<file path="src/rtl/aes_128_ctrl_pkg.sv">
// Shared types and widths for the AES-128 key switch controller.
package aes_128_ctrl_pkg;

    localparam int unsigned KEY_HALF_W = 64;
    localparam int unsigned BLOCK_W    = 128;

    typedef enum logic [2:0] {
        StIdle,
        StLoad,
        StWaitDrain,
        StSwitch,
        StSettle
    } ctrl_state_e;

endpackage

</file>
<file path="src/rtl/aes_128_key_serializer.sv">
// Splits accepted 128-bit round key words into two registered 64-bit writes, low half first.
module aes_128_key_serializer
    import aes_128_ctrl_pkg::*;
(
    input  logic                  clk,
    input  logic                  kill_n,
    input  logic                  enable,
    input  logic                  key_valid,
    input  logic [BLOCK_W-1:0]    key_data,
    output logic                  key_ready,
    output logic                  en_wr,
    output logic [KEY_HALF_W-1:0] key_round_wr,
    output logic                  hi_emit
);

    logic                  pend_q;
    logic [KEY_HALF_W-1:0] hi_q;
    logic                  en_wr_q;
    logic [KEY_HALF_W-1:0] key_round_wr_q;
    logic                  hi_emit_q;
    logic                  accept;

    // Ready while the cycle's output is the high half (or nothing): the holding register is free.
    assign key_ready = enable && !pend_q;
    assign accept    = key_valid && key_ready;

    always_ff @(posedge clk or negedge kill_n) begin
        if (!kill_n) begin
            pend_q         <= 1'b0;
            hi_q           <= '0;
            en_wr_q        <= 1'b0;
            key_round_wr_q <= '0;
            hi_emit_q      <= 1'b0;
        end else if (accept) begin
            pend_q         <= 1'b1;
            hi_q           <= key_data[BLOCK_W-1:KEY_HALF_W];
            en_wr_q        <= 1'b1;
            key_round_wr_q <= key_data[KEY_HALF_W-1:0];
            hi_emit_q      <= 1'b0;
        end else if (pend_q) begin
            pend_q         <= 1'b0;
            en_wr_q        <= 1'b1;
            key_round_wr_q <= hi_q;
            hi_emit_q      <= 1'b1;
        end else begin
            en_wr_q        <= 1'b0;
            key_round_wr_q <= '0;
            hi_emit_q      <= 1'b0;
        end
    end

    assign en_wr        = en_wr_q;
    assign key_round_wr = key_round_wr_q;
    assign hi_emit      = hi_emit_q;

endmodule

</file>
<file path="src/rtl/aes_128_key_switch_ctrl.sv">
// Loads a new round key set into the core shadow buffer alongside live traffic, then drains the
// core and pulses switch_key.
module aes_128_key_switch_ctrl
    import aes_128_ctrl_pkg::*;
#(
    parameter int unsigned KEY_ROUNDS    = 11,
    parameter int unsigned CNT_W         = 6,
    parameter int unsigned DRAIN_TIMEOUT = 1023
) (
    input  logic                  clk,
    input  logic                  kill_n,
    input  logic                  cfg_start,
    input  logic                  key_valid,
    input  logic [BLOCK_W-1:0]    key_data,
    output logic                  key_ready,
    input  logic                  s_valid,
    input  logic [BLOCK_W-1:0]    s_data,
    output logic                  s_ready,
    output logic                  in_en,
    output logic [BLOCK_W-1:0]    in_data,
    output logic                  en_wr,
    output logic [KEY_HALF_W-1:0] key_round_wr,
    output logic                  switch_key,
    input  logic                  out_en,
    input  logic                  idle,
    output logic                  busy,
    output logic                  done,
    output logic                  err_timeout,
    output logic [CNT_W-1:0]      inflight
);

    localparam int unsigned WCNT_W = $clog2(KEY_ROUNDS + 1);
    localparam int unsigned TMO_W  = $clog2(DRAIN_TIMEOUT + 1);
    localparam logic [CNT_W:0] MaxInflight = {1'b0, {CNT_W{1'b1}}};

    ctrl_state_e         state_q, state_d;
    logic [WCNT_W-1:0]   word_cnt_q;
    logic [TMO_W-1:0]    tmo_q;
    logic [CNT_W-1:0]    inflight_q, inflight_d;
    logic                in_en_q;
    logic [BLOCK_W-1:0]  in_data_q;
    logic                switch_key_q, done_q, err_q, err_d;
    logic                ser_enable, ser_hi_emit, key_acc, s_acc;

    assign ser_enable = (state_q == StLoad) && (word_cnt_q < WCNT_W'(KEY_ROUNDS));
    assign key_acc    = key_valid && key_ready;

    aes_128_key_serializer u_ser (
        .clk          (clk),
        .kill_n       (kill_n),
        .enable       (ser_enable),
        .key_valid    (key_valid),
        .key_data     (key_data),
        .key_ready    (key_ready),
        .en_wr        (en_wr),
        .key_round_wr (key_round_wr),
        .hi_emit      (ser_hi_emit)
    );

    // The block already presented on in_en counts as outstanding so the counter cannot wrap.
    assign s_ready = ((state_q == StIdle) || (state_q == StLoad)) &&
                     (({1'b0, inflight_q} + {{CNT_W{1'b0}}, in_en_q}) < MaxInflight);
    assign s_acc   = s_valid && s_ready;

    always_comb begin
        state_d = state_q;
        unique case (state_q)
            StIdle:      if (cfg_start) state_d = StLoad;
            StLoad:      if (ser_hi_emit && (word_cnt_q == WCNT_W'(KEY_ROUNDS))) state_d = StWaitDrain;
            StWaitDrain: if ((inflight_q == '0) && idle && !in_en_q) state_d = StSwitch;
            StSwitch:    state_d = StSettle;
            StSettle:    state_d = StIdle;
            default:     state_d = StIdle;
        endcase
    end

    always_comb begin
        inflight_d = inflight_q;
        if (in_en_q && !out_en) begin
            inflight_d = inflight_q + 1'b1;
        end else if (!in_en_q && out_en && (inflight_q != '0)) begin
            inflight_d = inflight_q - 1'b1;
        end
    end

    // Fires once per drain: the counter saturates one past the compare value.
    assign err_d = (state_q == StWaitDrain) && (state_d == StWaitDrain) &&
                   (tmo_q == TMO_W'(DRAIN_TIMEOUT - 1));

    always_ff @(posedge clk or negedge kill_n) begin
        if (!kill_n) begin
            state_q      <= StIdle;
            word_cnt_q   <= '0;
            tmo_q        <= '0;
            inflight_q   <= '0;
            in_en_q      <= 1'b0;
            in_data_q    <= '0;
            switch_key_q <= 1'b0;
            done_q       <= 1'b0;
            err_q        <= 1'b0;
        end else begin
            state_q      <= state_d;
            inflight_q   <= inflight_d;
            in_en_q      <= s_acc;
            in_data_q    <= s_acc ? s_data : '0;
            switch_key_q <= (state_d == StSwitch);
            done_q       <= (state_d == StSettle);
            err_q        <= err_d;
            if (state_q == StIdle) begin
                word_cnt_q <= '0;
            end else if (key_acc) begin
                word_cnt_q <= word_cnt_q + 1'b1;
            end
            if (state_q != StWaitDrain) begin
                tmo_q <= '0;
            end else if (tmo_q != TMO_W'(DRAIN_TIMEOUT)) begin
                tmo_q <= tmo_q + 1'b1;
            end
        end
    end

    assign in_en       = in_en_q;
    assign in_data     = in_data_q;
    assign switch_key  = switch_key_q;
    assign done        = done_q;
    assign err_timeout = err_q;
    assign inflight    = inflight_q;
    assign busy        = (state_q != StIdle);

endmodule

</file>
<file path="config.mk">
export PLATFORM = ihp-sg13g2
export DESIGN_NAME = aes_128_key_switch_ctrl
export DESIGN_NICKNAME = d
export VERILOG_FILES = /design/src/rtl/aes_128_ctrl_pkg.sv /design/src/rtl/aes_128_key_serializer.sv /design/src/rtl/aes_128_key_switch_ctrl.sv
export SDC_FILE = /design/constraint.sdc
export NUM_CORES = 1
export LEC_CHECK = 0
export ABC_AREA = 1
export BUFFER_PORTS_ARGS = -buffer_cell sg13g2_buf_2
export CAP_MARGIN = 20
export CORE_MARGIN = 18
export CORE_UTILIZATION = 49
export CTS_CLUSTER_SIZE = 4
export DETAILED_ROUTE_END_ITERATION = 8
export GPL_ROUTABILITY_DRIVEN = 0
export PLACE_DENSITY = 0.81
export SETUP_SLACK_MARGIN = 0.15
export SLEW_MARGIN = 10
export SYNTH_ARGS = -nofsm -noshare
export SYNTH_HDL_FRONTEND = slang
export SYNTH_HIERARCHICAL = 1
export SYNTH_SLANG_ARGS = --single-unit
</file>
<file path="constraint.sdc">
create_clock -name clk -period 1.85 [get_ports clk]
set_clock_uncertainty 0.15 [all_clocks]
set_input_delay 0.0925 -clock clk [delete_from_list [all_inputs] [get_ports clk]]
set_output_delay 0.0925 -clock clk [all_outputs]
set_load 0.05 [all_outputs]
</file>
==> results of run 1 <==
per-stage QoR:
stage / total power (µW) / utilization [%] / area (µm²) / setup WS, ns / std cells
6_report: 27580 / 84.07 / 33870 / 0.2313 / 1944
5_1_grt: 28240 / 84.07 / 33870 / 0.1402 / 1944
4_1_cts: 26740 / 83.82 / 33780 / 0.1862 / 1939
3_5_place_dp: 16070 / 61.57 / 24810 / 0.2324 / 1561
3_3_place_gp: 15930 / 61.55 / 24800 / 0.3184 / 1560
2_1_floorplan: 14330 / - / 19910 / 0.2386 / 999
registers in the layout, summed over array words and instances, names as in the netlist:
name	flops
in_data	128
u_ser/hi_q	64
u_ser/key_round_wr	64
tmo_q	10
inflight	6
word_cnt_q	4
state_q	2
done	1
err_timeout	1
in_en	1
switch_key	1
u_ser/en_wr	1
u_ser/hi_emit	1
u_ser/pend_q	1
worst paths after layout:
| check | start | endpoint | slack [ns] | cells past startpoint |
|---|---|---|---|---|
| max reg2reg | done$_DFF_PN0_ | u_ser/hi_q[16]$_DFFE_PN0P_ | 0.23 | 10 |
| max | done$_DFF_PN0_ | u_ser/hi_q[16]$_DFFE_PN0P_ | 0.23 | 10 |
| min in group asynchronous | kill_n | u_ser/hi_q[26]$_DFFE_PN0P_ | 0.36 | 3 |
| min reg2reg | u_ser/pend_q$_DFF_PN0_ | u_ser/hi_emit$_DFF_PN0_ | 0.11 | 0 |
| min | s_data[112] | in_data[112]$_DFF_PN0_ | 0.08 | 3 |
| max in group asynchronous | kill_n | u_ser/key_round_wr[11]$_DFF_PN0_ | 0.67 | 5 |
where the power goes:
group	internal, µW	switching, µW	total [µW]
combinational	1950	4030	5980
sequential	10600	647	11200
clock	7550	2820	10400
layer usage:
metal | GRT usage (%) | share of wire (%)
Metal2 | 46.05 | 50
Metal5 | 0 | 0.16
Metal4 | 2.303 | 9.0
Metal3 | 24.22 | 41
kinds of logic (layout without fill, tap and decap cells):
group,after synthesis,in the layout,synth area share [%]
DFF,285,285,70.12
xor gates and xnor gates,4,4,0.2916
buffers and inverters,82,1027,3.508
AOI/OAI and AO/OA,18,18,0.8290
and+or+nand+nor,610,610,25.25
synth_stat cells (3+ instances only):
master      n
and2_1      3
nor3_1      9
nand3b_1    3
inv_1      25
nand3_1   142
buf_4      16
nor2_2      3
dfrbpq_1  285
nand2b_1    6
nor2_1     17
nand2_1   286
a21oi_1    10
xnor2_1     4
buf_1      32
buf_2       7
nand4_1     5
o21ai_1     7
nor2b_1   131
layout make-up:
class / count / area share [%]
clock buffer: 97 / 12.92
timing repair buffer: 902 / 29.80
multi-input combinational: 632 / 15.57
clock inverter: 2 / 0.03749
sequential: 285 / 41.23
inverter: 26 / 0.4446
critical path, stage by stage (launching register included):
cell and delay (ns):
dfrbpq_2 0.20, nor2_2 0.10, nand2_2 0.08, a21oi_2 0.09
inv_1 0.05, nor2_2 0.08, buf_8 0.11, buf_1 0.10
nand3_1 0.10, dlygate4sd3_1 0.41, nand2_1 0.03
timing repair:
item	in CTS	in global routing
gates resized for setup	5	18
hold buffers	279	1
endpoints found under the hold margin	263	6
setup buffers	0	6
endpoints found under the setup margin	1	76
pin swaps	0	3
==> metrics.txt, run 1 <==
ANT nets after route 0; Slew Limit Fails 0; wl on Metal2 38.90 mm; number of global-route vias before repair 12000; Clk pin slew, worst setup/hold paths 0.02 ns; gr usage total 17.51%; CP max FO 8; Metal4 wire length 6.979 mm; row count 53; Tmin final 1.619 ns; Syn-to-layout area delta 70.13%; crit path DAT 1.74 ns; first-pass GRT wire length 108.3 mm; WL/cell 39.82 µm; RSZ-0062 raised after global routing false; TritonRoute pass-1 iters 5; clock sinks 285; area taken by multi-input logic gates 0.005273 mm²; net count after synthesis 1262; total CTS buffers 89; hold slack 0.08477 ns; Yosys top cell by area dfrbpq_1; final setup violating endpoints 0; outcome complete, but fails checks; CP Capture Type register; Tightest Pin Transition 0.2990 ns; vias post-DR 12320; number of diodes 0; IO Pins 469; initial antenna violation count 0; grt total ovfl 0; WS Path Type reg2reg; Post-Route WL 77.41 mm; DIE WIDTH 237.6 µm; syn_area_per_cell 19.93 µm²; register area share after synthesis 70.12%; largest net degree at the start of global routing 17; Netlist Area Pre-Place 0.01991 mm²; Synth area leaders dfrbpq_1 70%, nand2_1 10%, nand3_1 6.5%; share of cells above drive strength 1 31.38%; leakage 0.8605 µW; Req. time, crit path 1.97 ns; Nets 2199; tapcell count 0; Synth cell types 26; max-fanout violation count 1; leading cell types in the layout, fill and taps excluded 482 x buf_2, 284 x nand2_1, 282 x dfrbpq_1; HP Class in2reg; Post-DP HPWL 39.20 mm; Max-slew headroom 88.08%; WL Metal3 31.42 mm; area taken by flip-flops and latches 0.01397 mm²; fmax 0.6178 GHz; Critical Path Source Type register; initial DRC count 1413; IO Port Bufs 468; final period utilization 87.50%; setup_tns 0 ns; core area 0.04029 mm²; Initial Util 49.42%; most common cell after layout, fill and taps aside buf_2; VDD IR max 17.06 mV; flops & latches, synth 285; Primary FF master, synth dfrbpq_1; clock buffer depth 3; area share of the largest cell type after synthesis 70.12%; Pwr Density 814.2 mW/mm²; CTS tree done; die area 0.05644 mm²; Clock Latency Late Sink 0.39 ns; failing checks fanout limit; Post-Syn Instances 999; Fillers 1028; maxcap violations 0; htree depth 4; die extent in y 237.6 µm; Synthesis Warnings 4; vias per cell 6.339; final hold vios 0; clock root cell buf_8; DRC Markers 0
Note: power is estimated with default switching activity, not from simulation.
==> inputs of run 2 (changes only) <==
Settings changed: MAX_ROUTING_LAYER from default to Metal4, PLACE_DENSITY 0.81 to 0.82.
==> run 2 against run 1 <==
- worst hold slack worse by 0.0080 ns
- count of clock-buffer cells in the layout unchanged
- critical path depth stayed put
- highest routed layer is now Metal4
- the run still ends with fanout limit unresolved
- die area unchanged
- setup slack worse by 0.075 ns
- first-iteration DRC count is 2.1% higher
- sequential share of layout area about the same
==> metrics.txt, run 2 (synthesized netlist as in run 1, its figures left out) <==
outcome complete, but fails checks; failing checks fanout limit; die extent in y 237.6 µm; IO Pins 469; CP Capture Type register; clock root cell buf_8; final hold vios 0; number of global-route vias before repair 12010; Initial Util 49.42%; crit path DAT 1.81 ns; DRC Markers 0; die area 0.05644 mm²; wl on Metal2 40.82 mm; hold slack 0.07682 ns; Post-Route WL 79.21 mm; WS Path Type reg2reg; first-pass GRT wire length 110.3 mm; IO Port Bufs 468; CP max FO 8; vias per cell 6.456; most common cell after layout, fill and taps aside buf_2; TritonRoute pass-1 iters 5; Critical Path Source Type register; share of cells above drive strength 1 31.42%; clock buffer depth 3; final setup violating endpoints 0; Fillers 1087; largest net degree at the start of global routing 17; total CTS buffers 89; Post-DP HPWL 39.67 mm; max-fanout violation count 1; Nets 2193; final period utilization 91.54%; max reg flops 128; Clk pin slew, worst setup/hold paths 0.02 ns; Tmin final 1.694 ns; initial antenna violation count 0; fmax 0.5905 GHz; initial DRC count 1443; VDD IR max 23.03 mV; setup_tns 0 ns; maxcap violations 0; grt total ovfl 0; leading cell types in the layout, fill and taps excluded 482 x buf_2, 284 x nand2_1, 284 x dfrbpq_1; Metal4 wire length 8.142 mm; Max-slew headroom 88.00%; Tightest Pin Transition 0.3009 ns; WL/cell 40.87 µm; Highest Signal Layer Metal4; DIE WIDTH 237.6 µm; clock sinks 285; htree depth 4; row count 53; tapcell count 0; Slew Limit Fails 0; vias post-DR 12510; leakage 0.8544 µW; Syn-to-layout area delta 69.89%; HP Class in2reg; Clock Latency Late Sink 0.40 ns; CTS tree done; gr usage total 24.90%; RSZ-0062 raised after global routing true; number of diodes 0; core area 0.04029 mm²; Req. time, crit path 1.97 ns; Pwr Density 818.8 mW/mm²; ANT nets after route 0; WL Metal3 30.25 mm
## run 2: changes by cell type in the layout (fill, tap and decap cells not counted)
| cell | change |
|---|---|
| and2_2 | -1 |
| nor2_2 | -1 |
| buf_8 | +4 |
| dfrbpq_1 | +2 |
| buf_4 | +1 |
| dfrbpq_2 | -2 |
| and2_1 | +1 |
| inv_1 | +2 |
| nor2_1 | +1 |
| buf_1 | -4 |
| dlygate4sd3_1 | -7 |
| inv_2 | -2 |
## run 2: stage by stage
stage	power (µW)	instances	worst slack, ns	instance area (µm²)	utilization (%)
floorplan	14330	999	0.2386	19910	-
global placement	15960	1566	0.3420	24960	61.94
detailed placement	16110	1567	0.2496	24970	61.96
CTS	26870	1939	0.1698	33830	83.97
global route	28320	1938	0.08758	33830	83.96
finish	27700	1938	0.1565	33830	83.96
## run 2: area by class of cell
| cell class | instances | area (µm²) | share of cell area [%] |
|---|---|---|---|
| flip-flops and latches | 285 | 13960 | 41.28 |
| multi-input cells | 632 | 5267 | 15.57 |
| clock buffers | 97 | 4378 | 12.94 |
| clock inverters | 2 | 12.70 | 0.03755 |
| repair buffers | 896 | 10060 | 29.74 |
| inverters | 26 | 147.0 | 0.4345 |
## run 2: timing repair
item / 4_1_cts / 5_1_grt
gates resized for setup: 4 / 6
pin swaps: 0 / 3
setup buffers: 0 / 1
endpoints found under the setup margin: 1 / 30
hold buffers: 273 / 1
gates cloned: 0 / 0
hold endpoints to repair: 292 / 23
## run 2: where the power goes
| group | switching (µW) | internal, µW |
|---|---|---|
| logic | 4060 | 1960 |
| registers | 644 | 10600 |
| clock network | 2910 | 7550 |
| total | 7620 | 20100 |
## run 2: worst paths after layout
check,slack [ns],to,cells past startpoint,start
hold reg to reg,0.14,u_ser/key_round_wr[9]$_DFF_PN0_,2,u_ser/hi_q[9]$_DFFE_PN0P_
hold / removal,0.08,in_data[125]$_DFF_PN0_,3,s_data[125]
setup / recovery,0.16,u_ser/hi_q[35]$_DFFE_PN0P_,10,done$_DFF_PN0_
min in group asynchronous,0.23,u_ser/hi_q[28]$_DFFE_PN0P_,3,kill_n
setup reg to reg,0.16,u_ser/hi_q[35]$_DFFE_PN0P_,10,done$_DFF_PN0_
max in group asynchronous,0.65,in_data[5]$_DFF_PN0_,6,kill_n
## run 2: layer usage
metal | vias up | global-route usage (%)
Metal2 | 6174 | 48.96
Metal5 | - | -
Metal1 | 5312 | -
Metal4 | 0 | 2.697
Metal3 | 1026 | 23.42
## run 2: critical path: stages (launching register included)
cell	delay, ns
dfrbpq_2	0.20
nor2_2	0.08
nand2_2	0.08
a21oi_2	0.09
inv_1	0.05
nor2_2	0.08
buf_8	0.11
buf_2	0.13
nand3_1	0.12
dlygate4sd3_1	0.42
nand2_1	0.05
==> inputs of run 3 (changes only) <==
Settings changed: CORE_MARGIN 18 to 20.
==> run 3 against run 2 <==
- count of clock-buffer cells in the layout did not move
- final cell count stayed put
- register-to-register slack better by 0.02 ns
- global-route usage fell by 0.73 points
- total power rose by 0.34%
- the run still ends with fanout limit unresolved
- critical path type unchanged
- non-clock buffer count did not move
- sequential power barely moved
==> metrics.txt, run 3 (synthesized netlist as in run 1, its figures left out) <==
Setup crit start done$_DFF_PN0_; slowest CP cell dlygate4sd3_1; number of diodes 0; CP max FO 5; die extent in y 241.6 µm; CP cell instances nor2_2 > nand2_2 > a21oi_2 > inv_2 > nor2_2 > buf_8 > buf_2 > nand3_1 > dlygate4sd3_1 > nand2_1; crit path DAT 1.79 ns; initial antenna violation count 0; area taken by multi-input logic gates 0.005267 mm²; HP Class in2reg; Tmin final 1.674 ns; final period utilization 90.47%; RSZ-0062 raised after global routing true; Worst R2R End u_ser/hi_q[4]$_DFFE_PN0P_; VDD IR max 17.08 mV; total power 27790 µW; Clk pin slew, worst setup/hold paths 0.02 ns; WL Metal3 32.77 mm; area taken by flip-flops and latches 0.01396 mm²; Pwr Density 825.7 mW/mm²; CP max stage delay 0.41 ns; Reg2Reg Launch Point done$_DFF_PN0_; fmax 0.5974 GHz; initial DRC count 1602; TritonRoute pass-1 iters 5; share of cells above drive strength 1 30.86%; maxcap violations 0; htree depth 4; final instance area 0.03366 mm²; total CTS buffers 89; max reg flops 128; Syn-to-layout area delta 69.05%; Nets 2193; WL/cell 41.09 µm; Pint 20090 µW; CP Capture Type register; core area 0.03953 mm²; grt total ovfl 0; Core Util, Final 85.15%; Gate power share 21.8%; hold path cells 3; Req. time, crit path 1.96 ns; ANT nets after route 0; Clock Latency Late Sink 0.39 ns; wl on Metal2 39.23 mm; failing checks fanout limit; row count 52; first-pass GRT wire length 111.3 mm; leakage 0.8217 µW; Worst Reg-to-Reg Cells 10; max-fanout violation count 1; Post-DP HPWL 40.86 mm; reg2reg setup slack 0.18 ns; setup_tns 0 ns; IO Port Bufs 468; clock buffer depth 3; gr usage total 24.17%; final setup violating endpoints 0; Hold EP in_data[118]$_DFF_PN0_; clock sinks 285; IO Pins 469; Initial Util 50.37%; clock root cell buf_8; register share of total power 40.4%; Slew Limit Fails 0; clock power share 37.7%; Critical Path Source Type register; leading cell types in the layout, fill and taps excluded 477 x buf_2, 284 x nand2_1, 284 x dfrbpq_1; die area 0.05836 mm²; CTS tree done; WS Path Type reg2reg; most used cell, CP nor2_2; Fillers 974; tapcell count 0; Switch Pwr 7706 µW; Switching Fraction 27.73%; most common cell after layout, fill and taps aside buf_2; Post-Route WL 79.63 mm; DRC Markers 0; vias post-DR 12570; vias per cell 6.485; number of global-route vias before repair 12140; largest net degree at the start of global routing 17; DP Area 0.02484 mm²; Tightest Pin Transition 0.2921 ns; final hold vios 0; Max-slew headroom 88.35%; hold_sp s_data[118]; DIE WIDTH 241.6 µm; Metal4 wire length 7.621 mm; outcome complete, but fails checks
run 3: worst max-delay path, delay by kind of cell (launching register included):
kind | cells | cell delay (ns)
simple gates | 5 | 0.41
buf+inv | 4 | 0.68
flops | 1 | 0.20
compound gates | 1 | 0.11
run 3: metal layers:
layer / up-vias / GRT usage (%) / share of wire (%)
Metal5: - / - / 0
Metal4: 0 / 2.088 / 9.6
Metal3: 1041 / 24.76 / 41
Metal2: 6221 / 45.50 / 49
Metal1: 5305 / - / -
run 3: worst max-delay path by stage:
stage / end / slack [ns] / cells past startpoint
after CTS: key_ready / 0.15 / 8
after detailed placement: u_ser/hi_q[25]$_DFFE_PN0P_ / 0.25 / 10
after global placement: u_ser/key_round_wr[29]$_DFF_PN0_ / 0.28 / 10
after global routing: u_ser/hi_q[4]$_DFFE_PN0P_ / 0.10 / 10
final: u_ser/hi_q[4]$_DFFE_PN0P_ / 0.18 / 10
after floorplan: word_cnt_q[3]$_DFFE_PN0P_ / 0.24 / 12
run 3: timing repair:
action                                 CTS  global route
hold buffers                           266             1
resized for setup                        7             9
setup endpoints to repair                1            85
pin swaps                                0             1
endpoints found under the hold margin  274            18
setup buffers                            0             6
run 3: final cells by class:
cell class	count	share of cell area [%]
clock inverter	2	0.03773
timing repair buffer	896	29.38
clock buffer	97	13.01
inverter	26	0.4420
multi-input combinational	632	15.65
sequential	285	41.48
run 3: power groups by stage:
stage	sequential (µW)	clock (µW)	combinational, µW
6_report	11200	10500	6070
5_1_grt	11300	10700	6360
4_1_cts	11100	10200	5510
3_5_place_dp	11100	0	4970
3_3_place_gp	11100	0	4860
2_1_floorplan	12400	0	1910
run 3: through the flow:
step | instances | hold slack (ns) | worst slack, ns
after floorplan | 999 | 0.03263 | 0.2386
after global placement | 1568 | 0.09611 | 0.2752
after detailed placement | 1568 | 0.09660 | 0.2466
after CTS | 1933 | 0.03211 | 0.1540
after global routing | 1938 | 0.02538 | 0.1024
final | 1938 | 0.07629 | 0.1762
